[src/rtl/reset_sequencer.sv]
// Reset sequencer: stretches the combined push-button/DCM-lock reset, then releases NUM_OUT reset domains in order.
// Optional cause register is built when RSTSEQ_CAUSE_EN is defined; otherwise rst_cause_o is tied to 2'b00.
module reset_sequencer #(
   parameter int SYNC_STAGES = 2,
   parameter int NUM_OUT     = 4,
   parameter int HOLD_CYCLES = 16,
   parameter int STAGE_DELAY = 8
) (
   input  logic               clk_i,
   input  logic               resetn_i,
   input  logic               dcm_locked_i,
   input  logic               sw_rst_req_i,
   output logic [NUM_OUT-1:0] rstn_o,
   output logic               rst_done_o,
   output logic [1:0]         rst_cause_o
);

   localparam int MAX_DLY = (HOLD_CYCLES > STAGE_DELAY) ? HOLD_CYCLES : STAGE_DELAY;
   localparam int CNT_W   = $clog2(MAX_DLY + 1);
   localparam int K_W     = $clog2(NUM_OUT + 1);

   localparam logic [CNT_W-1:0] CNT_HOLD_LAST  = CNT_W'(HOLD_CYCLES - 1);
   localparam logic [CNT_W-1:0] CNT_STAGE_LAST = CNT_W'(STAGE_DELAY - 1);
   localparam logic [K_W-1:0]   K_LAST         = K_W'(NUM_OUT - 1);

   typedef enum logic [1:0] {
      ST_WAIT_LOCK = 2'd0,
      ST_HOLD      = 2'd1,
      ST_RELEASE   = 2'd2,
      ST_RUN       = 2'd3
   } state_t;

   logic [SYNC_STAGES-1:0] r_rst_sync;
   logic [SYNC_STAGES-1:0] r_lock_sync;
   state_t                 r_state;
   state_t                 w_state_nxt;
   logic [CNT_W-1:0]       r_cnt;
   logic [CNT_W-1:0]       w_cnt_nxt;
   logic [K_W-1:0]         r_k;
   logic [K_W-1:0]         w_k_nxt;
   logic [NUM_OUT-1:0]     r_rstn;
   logic [NUM_OUT-1:0]     w_rstn_nxt;
   logic                   r_done;
   logic                   w_done_nxt;
   logic                   w_rst_sync;
   logic                   w_lock_s;
   logic                   w_lock_loss;
   logic                   w_sw_rst;

   // Release synchroniser for resetn_i and lock synchroniser for dcm_locked_i
   always_ff @(posedge clk_i or negedge resetn_i) begin
      if (!resetn_i) begin
         r_rst_sync  <= {SYNC_STAGES{1'b0}};
         r_lock_sync <= {SYNC_STAGES{1'b0}};
      end else begin
         r_rst_sync  <= {r_rst_sync[SYNC_STAGES-2:0], 1'b1};
         r_lock_sync <= {r_lock_sync[SYNC_STAGES-2:0], dcm_locked_i};
      end
   end

   assign w_rst_sync  = r_rst_sync[SYNC_STAGES-1];
   assign w_lock_s    = r_lock_sync[SYNC_STAGES-1];
   // Lock loss outranks a software request arriving in the same cycle
   assign w_lock_loss = (r_state != ST_WAIT_LOCK) && !w_lock_s;
   assign w_sw_rst    = (r_state == ST_RUN) && w_lock_s && sw_rst_req_i;

   // Next-state and next-output logic of the sequencing FSM
   always_comb begin
      w_state_nxt = r_state;
      w_cnt_nxt   = r_cnt;
      w_k_nxt     = r_k;
      w_rstn_nxt  = r_rstn;
      w_done_nxt  = r_done;
      if (w_lock_loss || w_sw_rst) begin
         w_state_nxt = w_lock_loss ? ST_WAIT_LOCK : ST_HOLD;
         w_cnt_nxt   = {CNT_W{1'b0}};
         w_k_nxt     = {K_W{1'b0}};
         w_rstn_nxt  = {NUM_OUT{1'b0}};
         w_done_nxt  = 1'b0;
      end else begin
         case (r_state)
            ST_WAIT_LOCK: begin
               w_cnt_nxt  = {CNT_W{1'b0}};
               w_k_nxt    = {K_W{1'b0}};
               w_rstn_nxt = {NUM_OUT{1'b0}};
               w_done_nxt = 1'b0;
               if (w_rst_sync && w_lock_s) begin
                  w_state_nxt = ST_HOLD;
               end else begin
                  w_state_nxt = ST_WAIT_LOCK;
               end
            end
            ST_HOLD: begin
               if (r_cnt == CNT_HOLD_LAST) begin
                  w_rstn_nxt[0] = 1'b1;
                  w_cnt_nxt     = {CNT_W{1'b0}};
                  w_k_nxt       = K_W'(1);
                  if (NUM_OUT == 1) begin
                     w_state_nxt = ST_RUN;
                     w_done_nxt  = 1'b1;
                  end else begin
                     w_state_nxt = ST_RELEASE;
                  end
               end else begin
                  w_cnt_nxt = r_cnt + CNT_W'(1);
               end
            end
            ST_RELEASE: begin
               if (r_cnt == CNT_STAGE_LAST) begin
                  for (int i = 0; i < NUM_OUT; i++) begin
                     if (r_k == K_W'(i)) begin
                        w_rstn_nxt[i] = 1'b1;
                     end else begin
                        w_rstn_nxt[i] = r_rstn[i];
                     end
                  end
                  w_cnt_nxt = {CNT_W{1'b0}};
                  w_k_nxt   = r_k + K_W'(1);
                  if (r_k == K_LAST) begin
                     w_state_nxt = ST_RUN;
                     w_done_nxt  = 1'b1;
                  end else begin
                     w_state_nxt = ST_RELEASE;
                  end
               end else begin
                  w_cnt_nxt = r_cnt + CNT_W'(1);
               end
            end
            ST_RUN: begin
               w_state_nxt = ST_RUN;
            end
            default: begin
               w_state_nxt = ST_WAIT_LOCK;
               w_cnt_nxt   = {CNT_W{1'b0}};
               w_k_nxt     = {K_W{1'b0}};
               w_rstn_nxt  = {NUM_OUT{1'b0}};
               w_done_nxt  = 1'b0;
            end
         endcase
      end
   end

   // FSM state, counters and registered outputs
   always_ff @(posedge clk_i or negedge resetn_i) begin
      if (!resetn_i) begin
         r_state <= ST_WAIT_LOCK;
         r_cnt   <= {CNT_W{1'b0}};
         r_k     <= {K_W{1'b0}};
         r_rstn  <= {NUM_OUT{1'b0}};
         r_done  <= 1'b0;
      end else begin
         r_state <= w_state_nxt;
         r_cnt   <= w_cnt_nxt;
         r_k     <= w_k_nxt;
         r_rstn  <= w_rstn_nxt;
         r_done  <= w_done_nxt;
      end
   end

   assign rstn_o     = r_rstn;
   assign rst_done_o = r_done;

`ifdef RSTSEQ_CAUSE_EN
   logic [1:0] r_cause;

   // Cause of the most recent reset; only resetn_i returns it to 00
   always_ff @(posedge clk_i or negedge resetn_i) begin
      if (!resetn_i) begin
         r_cause <= 2'b00;
      end else if (w_lock_loss) begin
         r_cause <= 2'b01;
      end else if (w_sw_rst) begin
         r_cause <= 2'b10;
      end else begin
         r_cause <= r_cause;
      end
   end

   assign rst_cause_o = r_cause;
`else
   assign rst_cause_o = 2'b00;
`endif

endmodule

[config.mk]
export PLATFORM = asap7
export DESIGN_NAME = reset_sequencer
export DESIGN_NICKNAME = d
export VERILOG_FILES = /design/src/rtl/reset_sequencer.sv
export SDC_FILE = /design/constraint.sdc
export NUM_CORES = 1
export LEC_CHECK = 0
export CAP_MARGIN = 20
export CORE_MARGIN = 1.2
export CORE_UTILIZATION = 50
export CORNER = BC
export CTS_CLUSTER_SIZE = 28
export DETAILED_ROUTE_END_ITERATION = 8
export DONT_BUFFER_PORTS = 1
export GPL_ROUTABILITY_DRIVEN = 0
export PLACE_DENSITY = 0.75
export SKIP_CTS_REPAIR_TIMING = 1
export SLEW_MARGIN = 20
export SYNTH_ARGS = -nofsm -noshare
export SYNTH_HDL_FRONTEND = slang
export SYNTH_SLANG_ARGS = --single-unit
[constraint.sdc]
# times in ps, capacitances in fF
create_clock -name clk_i -period 470 [get_ports clk_i]
set_input_delay 47 -clock clk_i [delete_from_list [all_inputs] [get_ports clk_i]]
set_output_delay 47 -clock clk_i [all_outputs]
set_load 1 [all_outputs]
==> reports/metrics.csv, run 1 <==
stage,metric,value,unit
routing,routed len/inst,1.46,µm
worst_setup_path,critical setup path kind,reg2reg,
finish,share of cells above drive strength 1,0.222,
floorplan,IO Count,11,
power_and_ir_drop,Total Power,177,µW
routing,vias,913,
timing,actual slew at the worst max-slew pin,58.2,ps
global_routing,first-pass GRT wire length,395,µm
worst_setup_path,crit path max fanout,9,
logic_synthesis,Mean Syn Cell Area,0.148,µm²
finish,most frequent cells in the layout,"19 x TIEHIx1, 18 x DFFASRHQNx1, 15 x INVx1",
worst_setup_path,crit start category,register,
logic_synthesis,largest family of logic cells by synthesized area,compound AO/OA/AOI/OAI gates,
worst_setup_path,Crit. End Element,register,
routing,Final ANT Viol Nets,0,
timing,top achievable clock speed,5.04,GHz
routing,Remaining DRCs,0,
finish,Final nets,122,
logic_synthesis,Syn Inst Count,99,
logic_synthesis,largest cells by area after synthesis,"DFFASRHQNx1 47%, OAI21x1 4.8%, INVx1 4.5%, NAND2x1 3.6%, OA21x2 3.5%",
floorplan,core area,27.4,µm²
logic_synthesis,"Seq/Total Area, Yosys",0.466,
logic_synthesis,Mapped Area,14.7,µm²
power_and_ir_drop,combinational share of power,0.437,
power_and_ir_drop,fraction of power consumed by sequential logic,0.359,
floorplan,initial core utilization,0.534,
timing,WHS,10.7,ps
power_and_ir_drop,power density cells,10800,nW/µm²
power_and_ir_drop,clock share of power,0.204,
timing,Final Cycle Share,0.422,
routing,drt pass-1 iters,4,
floorplan,Die Span X,7.81,µm
timing,final setup TNS,0,ps
clocking,H-Tree Depth,1,
routing,final wirelength,227,µm
placed_design,Post-DP HPWL,176,µm
finish,Ant. Diodes,0,
power_and_ir_drop,Switching Fraction,0.384,
timing,Final min period,199,ps
clocking,CTS tree,built,
global_routing,GR Util All Layers,0.0510,
floorplan,placement row count,19,
clocking,deepest clock path buffer count,2,
logic_synthesis,"FF+latch count, synth",18,
power_and_ir_drop,Pint,109,µW
logic_synthesis,post-synthesis adder-cell area fraction,0,
timing,hold violation count in the final report,0,
timing,final setup fails,0,
logic_synthesis,XOR/XNOR share of the synthesized area,0.0109,
clocking,latest clock arrival within the worst-skew pair,33,ps
logic_synthesis,Yosys cell types,31,
power_and_ir_drop,P_leak,0.00699,µW
timing,RSZ-0062 raised after global routing,no,
min_path,Hold Path Class,in2reg,
clocking,"Reg clk slew, reported paths",24,ps
logic_synthesis,post-synth top area share,0.466,
power_and_ir_drop,P_sw,68.2,µW
timing,clk_skew,3.23,ps
logic_synthesis,Synth area leader,DFFASRHQNx1,
routing,Via density,5.89,
outcome,status,finished clean,
floorplan,die height,7.81,µm
run,Max-Cap Viols,0,
routing,iteration-0 DRC count of the detailed router,30,
timing,Max-slew headroom,0.818,
logic_synthesis,post-synthesis compound-gate area fraction,0.253,
worst_setup_path,WP data arrival,218,ps
global_routing,number of global-route vias before repair,876,
logic_synthesis,simple-gate portion of the synthesized area,0.174,
finish,"most common cell after layout, fill and taps aside",TIEHIx1,
clocking,CTS root buffer,BUFx2,
timing,Final Slew Violations,0,
clocking,Num CTS Buffers,3,
power_and_ir_drop,maximum VDD drop,4670,µV
floorplan,area of the die,61.0,µm²
global_routing,largest net degree at the start of global routing,19,
placed_design,I/O Buffers,0,
clocking,Clock Sinks,18,
logic_synthesis,YS warnings,1,
worst_setup_path,Required @ worst endpoint,489,ps
global_routing,GRT Residual Overflow,0,
finish,"Area growth, synth to finish",12.3,%
cell usage after synthesis:
| cell | number |
|---|---|
| DFFASRHQNx1 | 18 |
| INVx1 | 15 |
| NAND2x1 | 6 |
| OAI21x1 | 6 |
| OA21x2 | 5 |
| AND2x2 | 4 |
| AO32x1 | 4 |
| BUFx2 | 4 |
| OR3x1 | 4 |
| AND3x1 | 3 |
| OA211x2 | 3 |
| AO21x1 | 2 |
| AOI21x1 | 2 |
| BUFx6f | 2 |
| NOR2x1 | 2 |
| OA31x2 | 2 |
| OR2x2 | 2 |
| OR4x1 | 2 |
| AND4x1 | 1 |
| AO211x2 | 1 |
| AO22x1 | 1 |
| AOI211x1 | 1 |
| AOI22x1 | 1 |
| BUFx3 | 1 |
| NOR3x1 | 1 |
| OAI22x1 | 1 |
| OR2x4 | 1 |
| OR3x4 | 1 |
| TIEHIx1 | 1 |
| TIELOx1 | 1 |
| XNOR2x2 | 1 |
worst paths after layout:
check                                     from              to  slack, ps  cells past startpoint
worst max-delay path            r_lock_sync[1]          r_k[1]        271                      4
worst min-delay path              dcm_locked_i  r_lock_sync[0]         11                      1
worst max register to register  r_lock_sync[1]          r_k[1]        271                      4
worst min register to register  r_lock_sync[0]  r_lock_sync[1]         30                      1
max in group asynchronous             resetn_i        r_cnt[3]        438                      1
min in group asynchronous             resetn_i          r_k[0]         17                      1
worst max-delay path: stages (launching register included):
cell and delay [ps]:
DFFASRHQNx1 64, OR4x1 52, OA31x2 31, OA211x2 28, OAI21x1 9
power groups by stage:
stage / clock, µW / sequential (µW) / combinational [µW]
floorplan: 0 / 60.7 / 78.3
global placement: 0 / 64.9 / 75.4
detailed placement: 0 / 65.2 / 75.7
CTS: 36.4 / 63.8 / 75.9
global route: 38.9 / 64.7 / 81.0
finish: 36.2 / 63.7 / 77.5
routing by layer:
metal	vias up	track usage	wire, µm
M3	53	0.109	116
M2	502	0.105	80
M7	-	0	0
M4	9	0.0172	21
M1	349	-	-
M5	0	0.0169	8
M6	0	0	0
cell type report:
class                   count  area [µm²]
fillers                   153        11.0
multi-input cells          57        6.42
inverters                  15       0.656
tie cells                  21       0.919
well taps                  38        1.11
clock buffers               4       0.394
repair buffers              2       0.146
flip-flops and latches     18        6.82
registers in the layout (all words and copies together) (netlist names):
name         cells
r_k              3
r_cnt            5
r_rst_sync       2
rstn_o           4
r_state          2
r_lock_sync      2
logic make-up after synthesis:
family,count (synthesis)
AOI/OAI and AO/OA,29
buffers and inverters,22
and+or+nand+nor,27
xor gates and xnor gates,1
DFF,18
other,2
per-stage QoR:
step	std cells	util	instance area [µm²]	setup WS, ps
4_1_cts	153	0.595	16.3	273
3_5_place_dp	149	0.581	15.9	277
5_1_grt	155	0.600	16.5	266
6_report	155	0.600	16.5	271
2_1_floorplan	118	-	15.5	299
3_3_place_gp	149	0.581	15.9	281
Note: power is estimated with default switching activity, not from simulation.
==> run 2: changes to the inputs <==
- clock period: 470 -> 189 ps (I/O delays scaled with it)
==> run 2 against run 1 <==
Sequential share of layout area decreased by 1.8 points. Wire length grew 0.88%. Sequential cell count is the same. Clock skew shrank 0.88 ps. Cell area up 4.4%. Clock-buffer cell count is the same. Via count up 2.0%. Die area unchanged. Worst hold slack got worse by 11 ps. First-iteration DRC count decreased by 37%. Combinational power grew to 2.7 times the previous value. Largest cell class unchanged. Largest power group unchanged. Highest routed layer unchanged.
==> reports/metrics.csv, run 2 (synthesis gave the netlist of run 1 again) <==
stage,metric,value,unit
run,Max-Cap Viols,0,
timing,WHS,0.0553,ps
timing,RSZ-0062 raised after global routing,no,
floorplan,IO Count,11,
clocking,H-Tree Depth,1,
global_routing,grt M4 use,0.0165,
finish,Ant. Diodes,0,
clocking,Num CTS Buffers,3,
timing,Final min period,177,ps
power_and_ir_drop,Total Power,453,µW
worst_setup_path,WP data arrival,196,ps
timing,top achievable clock speed,5.67,GHz
routing,Remaining DRCs,0,
worst_setup_path,crit path max fanout,7,
finish,most frequent cells in the layout,"19 x TIEHIx1, 18 x DFFASRHQNx1, 15 x INVx1",
timing,Max-slew headroom,0.827,
clocking,Clock Sinks,18,
global_routing,first-pass GRT wire length,378,µm
worst_setup_path,Required @ worst endpoint,209,ps
placed_design,I/O Buffers,0,
global_routing,grt peak-use layer,M2,
worst_setup_path,max incr delay on CP,55,ps
finish,max reg flops,5,
clocking,deepest clock path buffer count,2,
global_routing,GR Layer Usage M2,0.106,
global_routing,largest net degree at the start of global routing,19,
floorplan,core area,27.4,µm²
timing,Final Cycle Share,0.934,
clocking,"Reg clk slew, reported paths",23,ps
timing,final setup fails,0,
floorplan,area of the die,61.0,µm²
routing,Final ANT Viol Nets,0,
global_routing,GRT Residual Overflow,0,
power_and_ir_drop,P_leak,0.00779,µW
finish,"Area growth, synth to finish",17.3,%
clocking,CTS tree,built,
timing,actual slew at the worst max-slew pin,55.3,ps
power_and_ir_drop,power density cells,26300,nW/µm²
worst_setup_path,crit path cell chain,OR4x1 -> OA31x2 -> OA211x2 -> OAI21x1,
finish,"most common cell after layout, fill and taps aside",TIEHIx1,
clocking,CTS root buffer,BUFx2,
clocking,latest clock arrival within the worst-skew pair,33,ps
min_path,Hold Path Class,in2async,
floorplan,placement row count,19,
routing,Via density,5.68,
floorplan,initial core utilization,0.534,
global_routing,GR Util All Layers,0.0493,
worst_setup_path,critical setup path kind,reg2reg,
floorplan,Die Span X,7.81,µm
finish,Final nets,131,
finish,Reg with most FFs,r_cnt,
floorplan,die height,7.81,µm
timing,Final Slew Violations,0,
routing,final wirelength,229,µm
routing,drt pass-1 iters,2,
finish,# fillers,147,
timing,hold violation count in the final report,0,
routing,iteration-0 DRC count of the detailed router,19,
worst_setup_path,Crit. End Element,register,
routing,vias,931,
placed_design,Post-DP HPWL,175,µm
worst_setup_path,slowest cell on the critical path,DFFASRHQNx1,
outcome,status,finished clean,
finish,share of cells above drive strength 1,0.278,
timing,final setup TNS,0,ps
worst_setup_path,crit start category,register,
power_and_ir_drop,maximum VDD drop,12200,µV
finish,"non-filler cells, final",164,
timing,clk_skew,2.35,ps
routing,routed len/inst,1.40,µm
placed_design,Inst Count DP,154,
global_routing,number of global-route vias before repair,877,
global_routing,M3 Resource Use GR,0.102,
==> run 2: path summary, 6_finish.rpt <==
path,endpoint,depth (start not counted),startpoint,slack (ps)
min in group clk_i,r_lock_sync[0],3,dcm_locked_i,7
setup / recovery,r_k[1],4,r_state[1],12
hold reg to reg,r_lock_sync[1],1,r_lock_sync[0],31
setup reg to reg,r_k[1],4,r_state[1],12
max in group asynchronous,r_k[0],3,resetn_i,147
hold / removal,r_state[0],2,resetn_i,0.06
==> run 2: where the power goes <==
group          switching (µW)  internal (µW)  leakage [µW]
logic                     105            107       0.00560
registers                21.9            128       0.00191
clock network            44.8           45.3      0.000283
total                     172            281       0.00779
==> run 2: layer usage <==
layer / vias to the layer above / wire length (µm)
M1: 367 / -
M2: 502 / 81
M3: 54 / 119
M4: 8 / 22
M5: 0 / 6
M6: 0 / 0
M7: - / 0
==> run 2: through the flow <==
| stage | util | setup slack [ps] | area (µm²) |
|---|---|---|---|
| 2_1_floorplan | - | 18.2 | 15.5 |
| 3_3_place_gp | 0.596 | 19.8 | 16.4 |
| 3_5_place_dp | 0.596 | 17.9 | 16.4 |
| 4_1_cts | 0.611 | 13.6 | 16.8 |
| 5_1_grt | 0.627 | 8.86 | 17.2 |
| 6_report | 0.627 | 12.5 | 17.2 |
==> run 2: final cells by class <==
cell class	instances	area, µm²	share of cell area
multi-input cells	57	6.42	0.373
flip-flops and latches	18	6.82	0.397
well taps	38	1.11	0.0645
inverters	15	0.656	0.0382
tie cells	21	0.919	0.0534
repair buffers	11	0.875	0.0509
clock buffers	4	0.394	0.0229
==> run 2: critical path: cells and delay by family (launching register included) <==
family	cells	cell delay, ps
compound gates	3	63
simple gates	1	44
flops	1	55
==> run 3: changes to the inputs <==
- CORE_UTILIZATION: 50 -> 54
- PLACE_DENSITY: 0.75 -> 0.79
- SLEW_MARGIN: 20 -> 40
==> run 3 against run 2 <==
Worst hold slack improved by 6.6 ps. Highest routed layer unchanged. Total power rose by 1.6%. Via count rose by 4.6%. Worst setup slack improved by 4.0 ps. Utilization rose by 6.7 points. Non-clock buffer count rose by 2. First-iteration DRC count fell by 95%. Combinational power rose by 5%. Clock-buffer cell count did not move. Cell area rose by 0.59%. Sequential cell count did not move.
==> reports/metrics.csv, run 3 (synthesis gave the netlist of run 1 again) <==
stage,metric,value,unit
outcome,status,finished clean,
power_and_ir_drop,Switching Fraction,0.379,
timing,Final Cycle Share,0.913,
global_routing,largest net degree at the start of global routing,19,
placed_design,I/O Buffers,0,
power_and_ir_drop,Pint,285,µW
finish,"Area growth, synth to finish",18.0,%
finish,Reg with most FFs,r_cnt,
clocking,H-Tree Depth,1,
clocking,CTS root buffer,BUFx2,
worst_setup_path,crit start category,register,
clocking,CTS tree,built,
worst_setup_path,WP data arrival,193,ps
min_path,Hold Path Class,in2reg,
floorplan,area of the die,57.9,µm²
routing,routed len/inst,1.44,µm
global_routing,number of global-route vias before repair,923,
power_and_ir_drop,fraction of power consumed by sequential logic,0.321,
clocking,deepest clock path buffer count,2,
routing,M4 WL post-DR,18,µm
timing,actual slew at the worst max-slew pin,52.5,ps
routing,M3 WL,126,µm
timing,Max-slew headroom,0.836,
finish,max reg flops,5,
global_routing,first-pass GRT wire length,406,µm
timing,top achievable clock speed,5.80,GHz
placed_design,Post-DP HPWL,189,µm
min_path,cell depth of the worst hold path,3,
clocking,Num CTS Buffers,3,
placed_design,Post-Place Worst Slack,20.6,ps
global_routing,GR Util All Layers,0.0541,
power_and_ir_drop,clock share of power,0.194,
worst_setup_path,Crit. End Element,register,
worst_setup_path,Required @ worst endpoint,209,ps
routing,drt pass-1 iters,2,
min_path,Hold Path End,r_lock_sync[0],
min_path,Hold Crit Start,dcm_locked_i,
worst_setup_path,crit path max fanout,6,
worst_setup_path,worst r2r dst,r_k[1],
timing,hold violation count in the final report,0,
timing,Final Slew Violations,0,
worst_setup_path,reg-to-reg startpoint,r_state[1],
routing,wl on M2,83,µm
floorplan,Die Span X,7.61,µm
power_and_ir_drop,power density cells,26600,nW/µm²
routing,vias,974,
run,Max-Cap Viols,0,
clocking,Clock Sinks,18,
timing,clk_skew,2.72,ps
floorplan,core area,24.9,µm²
power_and_ir_drop,maximum VDD drop,10000,µV
worst_setup_path,R2R cell count,4,
power_and_ir_drop,combinational share of power,0.485,
finish,most frequent cells in the layout,"19 x TIEHIx1, 18 x DFFASRHQNx1, 15 x INVx1",
clocking,latest clock arrival within the worst-skew pair,33,ps
worst_setup_path,critical setup path kind,reg2reg,
worst_setup_path,flop-to-flop setup slack,16,ps
floorplan,initial core utilization,0.588,
finish,share of cells above drive strength 1,0.289,
power_and_ir_drop,Total Power,460,µW
floorplan,die height,7.61,µm
routing,Remaining DRCs,0,
finish,Ant. Diodes,0,
timing,RSZ-0062 raised after global routing,no,
timing,Final min period,173,ps
routing,Final ANT Viol Nets,0,
timing,setup ws final,16.4,ps
global_routing,GRT Residual Overflow,0,
floorplan,placement row count,18,
finish,Final nets,133,
timing,final setup TNS,0,ps
finish,"most common cell after layout, fill and taps aside",TIEHIx1,
routing,iteration-0 DRC count of the detailed router,1,
routing,Via density,5.94,
finish,fin util,0.694,
floorplan,IO Count,11,
clocking,"Reg clk slew, reported paths",22,ps
power_and_ir_drop,P_sw,174,µW
timing,final setup fails,0,
power_and_ir_drop,P_leak,0.00792,µW
routing,final wirelength,236,µm
==> run 3: cell types whose count changed in the layout (fill, tap and decap cells not counted) <==
cell,before,now
BUFx2,9,10
BUFx3,5,6
==> run 3: worst max-delay path by stage <==
stage | slack (ps) | from | depth (start not counted) | endpoint
2_1_floorplan | 18 | r_lock_sync[1] | 6 | r_k[1]
3_3_place_gp | 22 | r_state[1] | 4 | r_k[2]
3_5_place_dp | 21 | r_state[1] | 4 | r_k[1]
4_1_cts | 17 | r_state[1] | 4 | r_k[1]
5_1_grt | 12 | r_state[1] | 4 | r_k[1]
6_report | 16 | r_state[1] | 4 | r_k[1]
==> run 3: through the flow <==
| step | instance area (µm²) | hold WS (ps) | std cells |
|---|---|---|---|
| after floorplan | 15.5 | 2.00 | 118 |
| after global placement | 16.4 | 2.35 | 153 |
| after detailed placement | 16.4 | 2.38 | 153 |
| after CTS | 16.8 | -35.4 | 157 |
| after global routing | 17.3 | 5.04 | 164 |
| final | 17.3 | 6.67 | 164 |
==> run 3: worst max-delay path: stages (launching register included) <==
cell and delay [ps]:
DFFASRHQNx1 55, OR4x1 42, OA31x2 26, OA211x2 28, OAI21x1 9
==> run 3: power by group through the flow <==
stage                     Clock, µW  Sequential, µW  Combinational, µW
after floorplan                   0             151                195
after global placement            0             150                213
after detailed placement          0             151                216
after CTS                      90.2             148                217
after global routing           95.0             149                233
final                          89.1             147                223
==> run 3: layer usage <==
layer,track usage,vias up,share of wire
M1,-,371,-
M2,0.112,550,0.35
M3,0.116,42,0.53
M4,0.0169,11,0.076
M5,0.0195,0,0.034
M6,0,0,0
M7,0,-,0
==> run 3: area by class of cell <==
class / instances / area, µm²
flip-flops and latches: 18 / 6.82
inverters: 15 / 0.656
fillers: 125 / 7.64
tie cells: 21 / 0.919
clock buffers: 4 / 0.394
repair buffers: 13 / 1.04
well taps: 36 / 1.05
multi-input cells: 57 / 6.42
